File: src/rtl/fetch_unit.sv
// Instruction fetch stage: owns the PC, drives the combinational instruction memory and
// presents the captured byte to decode over a valid/ready handshake. HALT stop: FETCH_HALT_EN.
module fetch_unit #(
    parameter int unsigned     PC_W        = 8,
    parameter logic [PC_W-1:0] RESET_PC    = '0,
    parameter logic [7:0]      HALT_OPCODE = 8'hFF
) (
    input  logic            clk_i,
    input  logic            rst_i,
    input  logic            fetch_en_i,
    output logic [PC_W-1:0] imem_addr_o,
    input  logic [7:0]      imem_data_i,
    input  logic            redirect_i,
    input  logic [PC_W-1:0] redirect_pc_i,
    output logic [7:0]      ir_o,
    output logic [PC_W-1:0] ir_pc_o,
    output logic            ir_valid_o,
    input  logic            ir_ready_i,
    output logic            halted_o
);

`ifdef FETCH_HALT_EN
    localparam bit HaltEn = 1'b1;
`else
    localparam bit HaltEn = 1'b0;
`endif

    logic [PC_W-1:0] pc_q, pc_d;
    logic [7:0]      ir_q, ir_d;
    logic [PC_W-1:0] ir_pc_q, ir_pc_d;
    logic            ir_valid_q, ir_valid_d;
    logic            halted_q, halted_d;

    logic load;
    logic accept;
    logic halt_hit;

    assign load     = fetch_en_i && !halted_q && !redirect_i && (!ir_valid_q || ir_ready_i);
    assign accept   = ir_valid_q && ir_ready_i;
    // Without the HALT option this folds to 0, so halted_q is a constant-0 register.
    assign halt_hit = HaltEn && (imem_data_i == HALT_OPCODE);

    always_comb begin
        pc_d       = pc_q;
        ir_d       = ir_q;
        ir_pc_d    = ir_pc_q;
        ir_valid_d = ir_valid_q;
        halted_d   = halted_q;

        if (redirect_i) begin
            // Flush: any handshake on this edge has completed, the pending slot is emptied.
            pc_d       = redirect_pc_i;
            ir_valid_d = 1'b0;
            halted_d   = 1'b0;
        end else if (load) begin
            ir_d       = imem_data_i;
            ir_pc_d    = pc_q;
            ir_valid_d = 1'b1;
            pc_d       = pc_q + PC_W'(1);
            if (halt_hit) begin
                halted_d = 1'b1;
            end
        end else if (accept) begin
            ir_valid_d = 1'b0;
        end
    end

    always_ff @(posedge clk_i or posedge rst_i) begin
        if (rst_i) begin
            pc_q       <= RESET_PC;
            ir_q       <= 8'h00;
            ir_pc_q    <= '0;
            ir_valid_q <= 1'b0;
            halted_q   <= 1'b0;
        end else begin
            pc_q       <= pc_d;
            ir_q       <= ir_d;
            ir_pc_q    <= ir_pc_d;
            ir_valid_q <= ir_valid_d;
            halted_q   <= halted_d;
        end
    end

    assign imem_addr_o = pc_q;
    assign ir_o        = ir_q;
    assign ir_pc_o     = ir_pc_q;
    assign ir_valid_o  = ir_valid_q;
    assign halted_o    = halted_q;

endmodule

File: config.mk
export PLATFORM = asap7
export DESIGN_NAME = fetch_unit
export DESIGN_NICKNAME = d
export VERILOG_FILES = /design/src/rtl/fetch_unit.sv
export SDC_FILE = /design/constraint.sdc
export NUM_CORES = 1
export LEC_CHECK = 0
export ABC_AREA = 0
export BUFFER_PORTS_ARGS = -buffer_cell BUFx2_ASAP7_75t_R
export CAP_MARGIN = 10
export CORE_UTILIZATION = 51
export CORNER = TC
export DETAILED_ROUTE_END_ITERATION = 10
export GPL_TIMING_DRIVEN = 0
export PLACE_DENSITY = 0.81
export SLEW_MARGIN = 20
export SYNTH_ARGS = -nofsm -noshare
export SYNTH_HDL_FRONTEND = slang
export SYNTH_SLANG_ARGS = --single-unit
File: constraint.sdc
# times in ps, capacitances in fF
create_clock -name clk_i -period 260 [get_ports clk_i]
set_input_delay 39 -clock clk_i [delete_from_list [all_inputs] [get_ports clk_i]]
set_output_delay 39 -clock clk_i [all_outputs]
set_load 10 [all_outputs]
Word level (Yosys, flattened, before mapping)
Index checks and enable logic that the tools add are counted.
Widths: inputs -> output; s select.
{"block": "word_totals", "in_bits": 21, "word_cells": 24, "ramBits": 0, "latchBits": 0, "output_inout_bits": 26, "rom_bits": 0, "mem_count": 0, "reg_bits": 26}
{"block": "classes", "eq_ne": 0, "mux": 6, "div": 0, "reduce_logical": 11, "magnitude_cmp": 0, "bitwise": 1, "n_mul": 0, "n_shift": 0, "addsub": 1}
{"op": "$mux 8", "n": 2}
{"op": "$add 8x1->8 const B", "n": 1}
{"op": "$logic_and 1x1->1", "n": 4}
{"op": "$mux 1", "n": 4}
{"op": "$logic_not 1->1", "n": 3}
{"op": "$reduce_bool 3->1", "n": 1}
{"op": "$reduce_and 2->1", "n": 1}
{"op": "$reduce_bool 2->1", "n": 1}
{"op": "$logic_or 1x1->1", "n": 1}
{"op": "$not 1->1", "n": 1}

Longest topological paths before layout
Gate-level depths: netlist of run 1.
{"block": "depth", "word_depth": 6, "ltp_mapped": 5, "ltp_nobuf": 4}

Worst setup path after synthesis of run 1
OpenSTA, ideal clock, no wires.
{"block": "synth_path", "kind": "register to register", "start": "register pc_q[2], in the netlist imem_addr_o[2]", "end": "register pc_q[6], in the netlist imem_addr_o[6]", "period_less_slack_ps": 220.1, "required_ps": 240.5, "slack_ps": 39.9, "path_buffers": 0, "setup_time_ps": 19.5, "path_stages_with_launch": 5, "arrival_ps": 200.6, "path_cell_list": "DFFASRHQNx1 -> OR5x1 -> OR3x1 -> XNOR2x1 -> AO21x1"}
{"block": "synth_between", "elab_chain_cells": 3}
{"item": "from (decl)", "line_no": "28", "text": "logic [PC_W-1:0] pc_q, pc_d;"}
{"item": "from (signal assigned)", "line_no": "76", "text": "pc_q <= pc_d;"}
{"item": "$add 8x1->8", "line_no": "59", "text": "pc_d = pc_q + PC_W'(1);"}
{"item": "$mux 8", "line_no": "55", "text": "end else if (load) begin"}
{"item": "$mux 8", "line_no": "50", "text": "if (redirect_i) begin"}
Every way passes these cells. The select of a mux whose other input is x is not followed.
A chain may end at the register's enable or synchronous reset.

Final worst setup path of run 1
{"block": "layout_path", "start": "register pc_q[0], in the netlist imem_addr_o[0]", "end": "output imem_addr_o[0]"}
{"item": "to (decl)", "line_no": "11", "text": "output logic [PC_W-1:0] imem_addr_o,"}
No word-level cell between the ends.

==> reports/qor.csv, run 1 <==
metric;value;unit
Setup Total Neg Slack;0;ps
Post-CTS Resized;0;
vias in the first global route;1445;
Mapped Area;18.12;sq um
Synth top area share;52.29;%
flops & latches, synth;25;
Fin. Hold Viols;0;
DP Area;23.61;sq um
min-delay worst type;in2reg;
Final ANT Viol Nets;0;
DRT iter0 DRCs;71;
VDD IR max;10380;uV
Setup crit end kind;output pin;
DP Wirelength;302.5;microns
Seq/Total Area, Yosys;52.29;%
clk slew on worst S/H paths;46;ps
CP startpoint kind;flop;
Num Clock Sinks;25;
Yosys Warn Count;1;
largest net degree at the start of global routing;26;
syn_area_per_cell;0.1394;sq um
Req. time, crit path;221;ps
CTS Buffer Depth;2;
diode count;0;
Cell variety after synth;22;
FP Rows;21;
Root Driver;BUFx2;
Worst-Skew Late Latency;51;ps
fraction of final layout cells sized beyond drive strength 1;41.18;%
total gr overflow;0;
vias;1447;
GPL Wtd Cong;0.4939;
RSZ-0062 raised after global routing;no;
Place WS;30.28;ps
vias per std cell;5.882;
H-tree Lvls;1;
CP max-delay cell;DFFASRHQNx1;
first drt pass iteration count;2;
Final WS setup;13.60;ps
Pwr Density;14070;mW/mm^2
DRC;0;
Setup Viol. Count Final;0;
CP cell instances;INVx1, BUFx2;
first-pass GRT wire length;619;microns
WS Path Type;reg2out;
number of max-cap violations;0;
Boundary Pins;47;
Area Overhead vs Synth;32.74;%
crit path DAT;207;ps
area leader, netlist;DFFASRHQNx1;
post-synthesis instance total;130;
IO buf count;44;
Fmax;4058;MHz
leakage power;15.31;nW
worst path bufs/invs;2;
synth top area cells;DFFASRHQNx1, OA21x2, OR3x1;
Die Ht;7.961;microns
slowest stage delay, CP;82;ps
fillcell total;189;
Slew Limit Fails;0;
Design Area, Final;24.06;sq um
period utilisation layout;94.77;%
relative slew slack;33.21;%
Worst-Margin Slew;213.7;ps
die footprint;63.38;sq um
Layout Nets;226;
Starting Density;54.30;%
Max Fanout on Critical Path;5;
GRT Overall Usage;7.853;%
die width;7.961;microns
Final min period;246.4;ps
final wirelength;378;microns
clk_skew;4.919;ps
status;completed;
WL per Instance;1.537;microns
core area;33.37;sq um
Num CTS Buffers;3;
kind of cell adding the most delay to the critical path;flip-flops;
TritonCTS clock tree;done;
[layout make-up]
type	instances	area (sq um)	share of cell area, %
buffer	8	0.6707	2.788
clock buffer	3	0.2187	0.9091
clock inverter	1	0.08748	0.3636
inverter	28	1.225	5.091
multi-input combinational	67	6.663	27.70
sequential	25	9.477	39.39
tap	42	1.225	5.091
tie	26	1.137	4.727
timing repair buffer	46	3.353	13.94
[state kept, by name (all words and copies together), names as in the netlist]
register,cells
imem_addr_o,8
ir_o,8
ir_pc_o,8
ir_valid_o,1
[kinds of logic after synthesis]
logic type	Yosys count	synth area share, %
buffers and inverters	36	10.46
and+or+nand+nor	30	14.72
xor gates and xnor gates	3	2.735
DFF	25	52.29
other	2	0.4827
AOI/OAI and AO/OA	34	19.31
[final timing paths]
kind                                startpoint              to  slack, ps  cells past startpoint
worst min-delay path                fetch_en_i      ir_valid_o          4                      2
worst min register to register      ir_pc_o[3]      ir_pc_o[3]         69                      2
max in group asynchronous                rst_i         ir_o[1]        189                      2
worst max-delay path            imem_addr_o[0]  imem_addr_o[0]         14                      2
worst max register to register  imem_addr_o[2]  imem_addr_o[7]         24                      4
min in group asynchronous                rst_i         ir_o[2]         32                      2
[layout by cell type (no fill, tap or decap), drive strengths merged]
cell | synthesis | final
BUF | 8 | 57
INV | 28 | 29
DFFASRHQN | 25 | 25
TIEHI | 1 | 25
OR3 | 19 | 19
OA21 | 18 | 18
AO21 | 9 | 9
AND2 | 4 | 4
OAI21 | 3 | 3
XNOR2 | 3 | 3
NOR2 | 2 | 2
AND3 | 2 | 2
AO221 | 2 | 2
OR5 | 1 | 1
AO32 | 1 | 1
OA211 | 1 | 1
OR2 | 1 | 1
OR4 | 1 | 1
TIELO | 1 | 1
[power by group]
group	switching (mW)	internal, mW	total [mW]
registers	0.00892	0.120	0.129
logic	0.109	0.0499	0.158
clock network	0.0371	0.0140	0.0511
total	0.155	0.184	0.338
[Yosys cell counts (all sizes together)]
library cell,n
AND2,4
AND3,2
AO21,9
AO221,2
AO32,1
BUF,8
DFFASRHQN,25
INV,28
NOR2,2
OA21,18
OA211,1
OAI21,3
OR2,1
OR3,19
OR4,1
OR5,1
TIEHI,1
TIELO,1
XNOR2,3
[through the flow]
step	instances	util, %	total power, mW	hold WS (ps)
after floorplan	154	-	0.2573	46.14
after global placement	240	70.73	0.2883	62.65
final	246	72.08	0.3385	4.046
after global routing	246	72.08	0.3461	3.742
after detailed placement	240	70.73	0.2907	63.26
after CTS	245	71.87	0.3384	1.182
[layer usage]
| metal | global-route usage [%] | vias up | wire length [microns] |
|---|---|---|---|
| M5 | 2.691 | 0 | 21 |
| M7 | 0 | - | 0 |
| M4 | 3.074 | 28 | 42 |
| M1 | - | 538 | - |
| M3 | 17.38 | 114 | 194 |
| M6 | 0 | 0 | 0 |
| M2 | 15.13 | 767 | 119 |
[timing repair]
action	4_1_cts	5_1_grt
setup buffers	0	0
endpoints found under the hold margin	1	1
hold buffers	1	1
Note: power is estimated with default switching activity, not from simulation.
==> run 2, diff against run 1 <==
==> constraint.sdc (replaced) <==
# times in ps, capacitances in fF
create_clock -name clk_i -period 260 [get_ports clk_i]
set_input_delay 26 -clock clk_i [delete_from_list [all_inputs] [get_ports clk_i]]
set_output_delay 26 -clock clk_i [all_outputs]
set_load 10 [all_outputs]
==> run 2 against run 1 <==
  * First-iteration DRC count is 14% lower
  * Wire length is 1.9% higher
  * Register-to-register slack hardly changed
  * Clock skew hardly changed
  * Sequential cell count stayed put
  * Setup slack better by 10 ps
  * Critical path depth is 2 higher
  * Hold slack worse by 2.7 ps
  * Critical path type is now reg2reg
  * Global-route usage is 0.072 points higher
==> reports/qor.csv, run 2 (synthesis results as in run 1) <==
metric;value;unit;change
status;completed;;unchanged
CP startpoint kind;flop;;unchanged
Final min period;236.2;ps;was 246.4 ps
largest net degree at the start of global routing;26;;unchanged
Routed M3 length;199;microns;was 194 microns
commonest non-fill, non-tap cell in the layout;BUFx2;;unchanged
worst hold slack;1.383;ps;was 4.046 ps
diode count;0;;unchanged
reg2reg end;imem_addr_o[7];;unchanged
Post-CTS Resized;0;;unchanged
vias per std cell;5.849;;was 5.882
VDD IR max;10410;uV;was 10380 uV
cell total after placement;240;;unchanged
Seq pwr share;37.9;%;was 38.1%
Worst-Margin Slew;217.9;ps;was 213.7 ps
IO buf count;44;;unchanged
Area Overhead vs Synth;34.75;%;was 32.74%
Slew Limit Fails;0;;unchanged
Sw Pwr;0.1550;mW;was 0.1545 mW
power share of the clock group;15.0;%;was 15.1%
die footprint;63.38;sq um;unchanged
DRT iter0 DRCs;61;;was 71
leakage power;15.67;nW;was 15.31 nW
first-pass GRT wire length;625;microns;was 619 microns
Fmax;4234;MHz;was 4058 MHz
TritonCTS clock tree;done;;unchanged
Num Clock Sinks;25;;unchanged
flop2flop setup slack;24;ps;about the same
clk_skew;4.953;ps;was 4.919 ps
RSZ-0062 raised after global routing;no;;unchanged
Layout Nets;231;;was 226
vias in the first global route;1455;;was 1445
CP Launch Point;imem_addr_o[2];;was imem_addr_o[0]
Fin. Hold Viols;0;;unchanged
vias;1468;;was 1447
WS Path Type;reg2reg;;was reg2out
Root Driver;BUFx2;;unchanged
Final Total Pwr;0.3399;mW;was 0.3385 mW
worst r2r path cells;4;;unchanged
Num CTS Buffers;3;;unchanged
Setup Total Neg Slack;0;ps;unchanged
cell-internal power;0.1849;mW;was 0.1839 mW
GPL Wtd Cong;0.4939;;unchanged
core area;33.37;sq um;unchanged
commonest cells after routing, fill and taps aside;BUFx2, INVx1, DFFASRHQNx1, TIEHIx1, OR3x1;;unchanged
Req. time, crit path;311;ps;was 221 ps
first drt pass iteration count;4;;was 2
period utilisation layout;90.84;%;was 94.77%
number of max-cap violations;0;;unchanged
CTS Buffer Depth;2;;unchanged
FP Rows;21;;unchanged
crit path DAT;287;ps;was 207 ps
postcts setup bufs;0;;unchanged
final std cells w/o fill;251;;was 246
reg2reg start;imem_addr_o[2];;unchanged
relative slew slack;31.90;%;was 33.21%
Die Ht;7.961;microns;unchanged
H-tree Lvls;1;;unchanged
DP Wirelength;302.5;microns;unchanged
WL per Instance;1.534;microns;was 1.537 microns
die width;7.961;microns;unchanged
GRT Overall Usage;7.925;%;was 7.853%
Final ANT Viol Nets;0;;unchanged
Combinational Power Share;47.1;%;was 46.8%
DRC;0;;unchanged
Setup crit end kind;flop;;was output pin
fin util;73.18;%;was 72.08%
critical path endpoint;imem_addr_o[7];;was imem_addr_o[0]
Worst-Skew Late Latency;51;ps;about the same
total gr overflow;0;;unchanged
switching share of power;45.59;%;was 45.66%
final wirelength;385;microns;was 378 microns
M2 Routed Length;121;microns;was 119 microns
Max Fanout on Critical Path;5;;unchanged
Boundary Pins;47;;unchanged
fraction of final layout cells sized beyond drive strength 1;42.58;%;was 41.18%
Starting Density;54.30;%;unchanged
min-delay worst type;in2reg;;unchanged
M4 wire length;43;microns;was 42 microns
clk slew on worst S/H paths;46;ps;about the same
Setup Viol. Count Final;0;;unchanged
Pwr Density;13920;mW/mm^2;was 14070 mW/mm^2
## run 2: cell types whose count changed in the layout (fill, tap and decap cells not counted), sizes merged
cell,previous run,this run
BUF,57,62
## run 2: metal layers
metal	vias to the layer above	share of wire (%)	track usage, %
M1	548	-	-
M5	0	5.7	2.691
M4	32	11	3.142
M3	117	52	17.54
M7	-	0	0
M6	0	0	0
M2	771	31	15.26
## run 2: critical path, cell delays in order, from the launching register on
cell and delay [ps]:
DFFASRHQNx1 85, OR5x1 61, OR3x1 37, AO21x1 24, AO32x1 30
## run 2: worst min path at each step
| stage | startpoint | depth (start not counted) | end | slack, ps |
|---|---|---|---|---|
| floorplan | redirect_pc_i[5] | 1 | imem_addr_o[5] | 33 |
| global placement | redirect_pc_i[5] | 2 | imem_addr_o[5] | 50 |
| detailed placement | redirect_pc_i[5] | 2 | imem_addr_o[5] | 50 |
| CTS | redirect_pc_i[4] | 3 | imem_addr_o[4] | 1 |
| global route | redirect_pc_i[3] | 3 | imem_addr_o[3] | 0.4 |
| finish | redirect_pc_i[3] | 3 | imem_addr_o[3] | 1 |
## run 2: final cells by class
type / instances / area, sq um
flip-flops and latches: 25 / 9.477
fillers: 182 / 8.952
multi-input cells: 67 / 6.663
repair buffers: 51 / 3.718
inverters: 28 / 1.225
well taps: 42 / 1.225
tie cells: 26 / 1.137
plain buffers: 8 / 0.6707
clock buffers: 3 / 0.2187
clock inverters: 1 / 0.08748
## run 2: stage by stage
step / worst slack, ps / cell area, sq um
final: 23.83 / 24.42
after global routing: 17.04 / 24.42
after CTS: 24.86 / 24.35
after detailed placement: 30.28 / 23.61
after global placement: 33.91 / 23.61
after floorplan: 39.94 / 19.17
## run 2: what timing repair did
| item | 4_1_cts | 5_1_grt |
|---|---|---|
| endpoints found under the hold margin | 5 | 1 |
| hold buffers | 6 | 1 |
| setup endpoints to repair | 0 | 0 |
## run 2: power by group through the flow
stage                     registers [mW]  logic (mW)  clock network [mW]
after floorplan                    0.131       0.126                   0
after global placement             0.132       0.156                   0
after detailed placement           0.133       0.158                   0
final                              0.129       0.160              0.0510
after CTS                          0.129       0.160              0.0506
after global routing               0.130       0.165              0.0531
==> run 3, diff against run 2 <==
--- a/config.mk
+++ b/config.mk
@@ -5,14 +5,14 @@
 export SDC_FILE = /design/constraint.sdc
 export NUM_CORES = 1
 export LEC_CHECK = 0
-export ABC_AREA = 0
+export ABC_AREA = 1
 export BUFFER_PORTS_ARGS = -buffer_cell BUFx2_ASAP7_75t_R
 export CAP_MARGIN = 10
-export CORE_UTILIZATION = 51
+export CORE_UTILIZATION = 56
 export CORNER = TC
 export DETAILED_ROUTE_END_ITERATION = 10
 export GPL_TIMING_DRIVEN = 0
-export PLACE_DENSITY = 0.81
+export PLACE_DENSITY = 0.86
 export SLEW_MARGIN = 20
 export SYNTH_ARGS = -nofsm -noshare
 export SYNTH_HDL_FRONTEND = slang
==> constraint.sdc (replaced) <==
# times in ps, capacitances in fF
create_clock -name clk_i -period 290 [get_ports clk_i]
set_input_delay 29 -clock clk_i [delete_from_list [all_inputs] [get_ports clk_i]]
set_output_delay 29 -clock clk_i [all_outputs]
set_load 10 [all_outputs]
==> run 3 against run 2 <==
  * Combinational power fell by 5%
  * Die area rose by 1.9%
  * Final cell count rose by 8.0%
  * Clock skew fell by 0.62 ps
  * Via count fell by 2.2%
  * Cell area rose by 11%
  * Non-clock buffer count rose by 3
  * First-iteration DRC count fell by 57%
  * Synthesized area rose by 13%
  * Clock power fell by 14%
  * Critical path depth fell by 2
  * Largest cell class unchanged
  * Largest power group unchanged
==> reports/qor.csv, run 3 <==
metric;value;unit;change
area leader, netlist;DFFASRHQNx1;;unchanged
crit path DAT;205;ps;was 287 ps
vias in the first global route;1480;;was 1455
RSZ-0062 raised after global routing;no;;unchanged
Final Total Pwr;0.3116;mW;was 0.3399 mW
GPL Wtd Cong;0.4976;;was 0.4939
leakage power;18.07;nW;was 15.67 nW
DP Wirelength;295.5;microns;was 302.5 microns
Synth async-reset ratio;100.0;%;unchanged
number of max-cap violations;0;;unchanged
commonest non-fill, non-tap cell in the layout;BUFx2;;unchanged
IO buf count;45;;was 44
Seq/Total Area, Yosys;46.43;%;was 52.29%
largest net degree at the start of global routing;26;;unchanged
CTS Buffer Depth;2;;unchanged
FP Rows;22;;was 21
Layout Nets;249;;was 231
critical path endpoint;imem_addr_o[4];;was imem_addr_o[7]
synth top area cells;DFFASRHQNx1, NOR2x1, AO21x2;;was DFFASRHQNx1, OA21x2, OR3x1
diode count;0;;unchanged
Synth top area share;46.43;%;was 52.29%
Yosys Warn Count;1;;unchanged
Die Ht;8.037;microns;was 7.961 microns
CP cell instances;INVx1, BUFx2;;was OR5x1, OR3x1, AO21x1, AO32x1
first drt pass iteration count;3;;was 4
final wirelength;374;microns;was 385 microns
Worst-Skew Late Latency;50;ps;was 51 ps
multi-input logic area;8.252;sq um;was 6.663 sq um
worst path bufs/invs;2;;was 0
CP max-delay cell;DFFASRHQNx1;;unchanged
Slew Limit Fails;0;;unchanged
commonest cells after routing, fill and taps aside;BUFx2, INVx1, DFFASRHQNx1, TIEHIx1, NOR2x1;;was BUFx2, INVx1, DFFASRHQNx1, TIEHIx1, OR3x1
total gr overflow;0;;unchanged
Setup Total Neg Slack;0;ps;unchanged
Final ANT Viol Nets;0;;unchanged
total stage count of the critical path;2;;was 4
post-synthesis instance total;144;;was 130
vias;1435;;was 1468
Setup crit end kind;output pin;;was flop
reg2reg start;imem_addr_o[1];;was imem_addr_o[2]
Post-CTS Resized;0;;unchanged
clk_skew;4.335;ps;was 4.953 ps
die width;8.037;microns;was 7.961 microns
most common cell in the synthesized netlist;INVx1;;unchanged
WL per Instance;1.380;microns;was 1.534 microns
CP Launch Point;imem_addr_o[4];;was imem_addr_o[2]
Setup Viol. Count Final;0;;unchanged
clk slew on worst S/H paths;40;ps;was 46 ps
Starting Density;57.33;%;was 54.30%
core area;35.60;sq um;was 33.37 sq um
Num Clock Sinks;25;;unchanged
Num CTS Buffers;3;;unchanged
Pwr Density;11520;mW/mm^2;was 13920 mW/mm^2
Area Overhead vs Synth;32.50;%;was 34.75%
Fin. Hold Viols;0;;unchanged
status;completed;;unchanged
H-tree Lvls;1;;unchanged
fraction of final layout cells sized beyond drive strength 1;43.61;%;was 42.58%
WS Path Type;reg2out;;was reg2reg
Fmax;4266;MHz;
TritonCTS clock tree;done;;unchanged
first-pass GRT wire length;642;microns;was 625 microns
CP startpoint kind;flop;;unchanged
Final min period;234.4;ps;
flop2flop setup slack;81;ps;was 24 ps
Synth top cells by count;INVx1, DFFASRHQNx1, NOR2x1;;was INVx1, DFFASRHQNx1, OR3x1
fin util;75.96;%;was 73.18%
Req. time, crit path;261;ps;was 311 ps
flops & latches, synth;25;;unchanged
Worst-Margin Slew;210.0;ps;was 217.9 ps
vias per std cell;5.295;;was 5.849
reg2reg end;imem_addr_o[7];;unchanged
worst r2r path cells;5;;was 4
DRC;0;;unchanged
period utilisation layout;80.84;%;
Boundary Pins;47;;unchanged
Root Driver;BUFx2;;unchanged
syn_area_per_cell;0.1418;sq um;was 0.1394 sq um
die footprint;64.59;sq um;was 63.38 sq um
Cell variety after synth;20;;was 22
Max Fanout on Critical Path;4;;was 5
GRT Overall Usage;7.680;%;was 7.925%
fillcell total;195;;was 182
min-delay worst type;in2reg;;unchanged
relative slew slack;34.38;%;was 31.90%
Mapped Area;20.41;sq um;was 18.12 sq um
ys flop type;DFFASRHQNx1;;unchanged
slowest stage delay, CP;83;ps;was 85 ps
kind of cell adding the most delay to the critical path;flip-flops;;was simple AND/OR/NAND/NOR gates
Register Area;9.477;sq um;unchanged
DRT iter0 DRCs;26;;was 61
VDD IR max;4225;uV;was 10410 uV
[run 3: report_power, final]
part	internal, mW	switching, mW	leakage, nW
logic	0.0519	0.100	13.5
clock network	0.0141	0.0297	0.273
registers	0.101	0.0142	4.26
[run 3: worst min-delay path by stage]
stage / from / endpoint / depth (start not counted)
2_1_floorplan: redirect_pc_i[0] / imem_addr_o[0] / 2
4_1_cts: redirect_pc_i[2] / imem_addr_o[2] / 4
6_report: redirect_pc_i[2] / imem_addr_o[2] / 4
3_3_place_gp: redirect_pc_i[0] / imem_addr_o[0] / 3
3_5_place_dp: redirect_pc_i[0] / imem_addr_o[0] / 3
5_1_grt: redirect_pc_i[2] / imem_addr_o[2] / 4
[run 3: area by class of cell]
class,instances,area share [%]
buffer,7,4.798
clock buffer,4,1.078
inverter,29,4.798
multi-input combinational,81,30.51
sequential,25,35.04
tap,44,4.744
tie,26,4.205
timing repair buffer,55,14.82
[run 3: cell families (layout without fill, tap and decap cells)]
kind of cell | after synthesis | count (layout) | synth area share [%]
compound gates | 37 | 37 | 19.64
flops | 25 | 25 | 46.43
xor+xnor | 3 | 3 | 2.357
buf+inv | 36 | 95 | 12.71
simple gates | 41 | 41 | 18.43
other cells | 2 | 26 | 0.4286
[run 3: routing by layer]
layer / wire length [microns] / global-route usage [%] / vias up
M5: 26 / 3.767 / 0
M7: 0 / 0 / -
M2: 130 / 15.34 / 749
M4: 34 / 2.580 / 27
M6: 0 / 0 / 0
M1: - / - / 572
M3: 183 / 16.03 / 87
[run 3: worst min-delay path: stages]
cell	delay, ps
BUFx2	15
NAND2x1	8
OA21x2	18
OAI21x1	7
[run 3: timing repair]
action                                 4_1_cts  5_1_grt
hold buffers                                10        0
endpoints found under the hold margin       10        0
setup buffers                                0        0
[run 3: through the flow]
step | instance area [sq um] | worst slack (ps) | hold WS, ps | std cells
3_3_place_gp | 26.03 | 88.64 | 53.55 | 257
6_report | 27.05 | 55.57 | 5.020 | 271
4_1_cts | 27.05 | 54.87 | 3.866 | 271
5_1_grt | 27.05 | 48.58 | 2.460 | 271
2_1_floorplan | 21.46 | 64.27 | 34.75 | 168
3_5_place_dp | 26.03 | 85.62 | 54.37 | 257
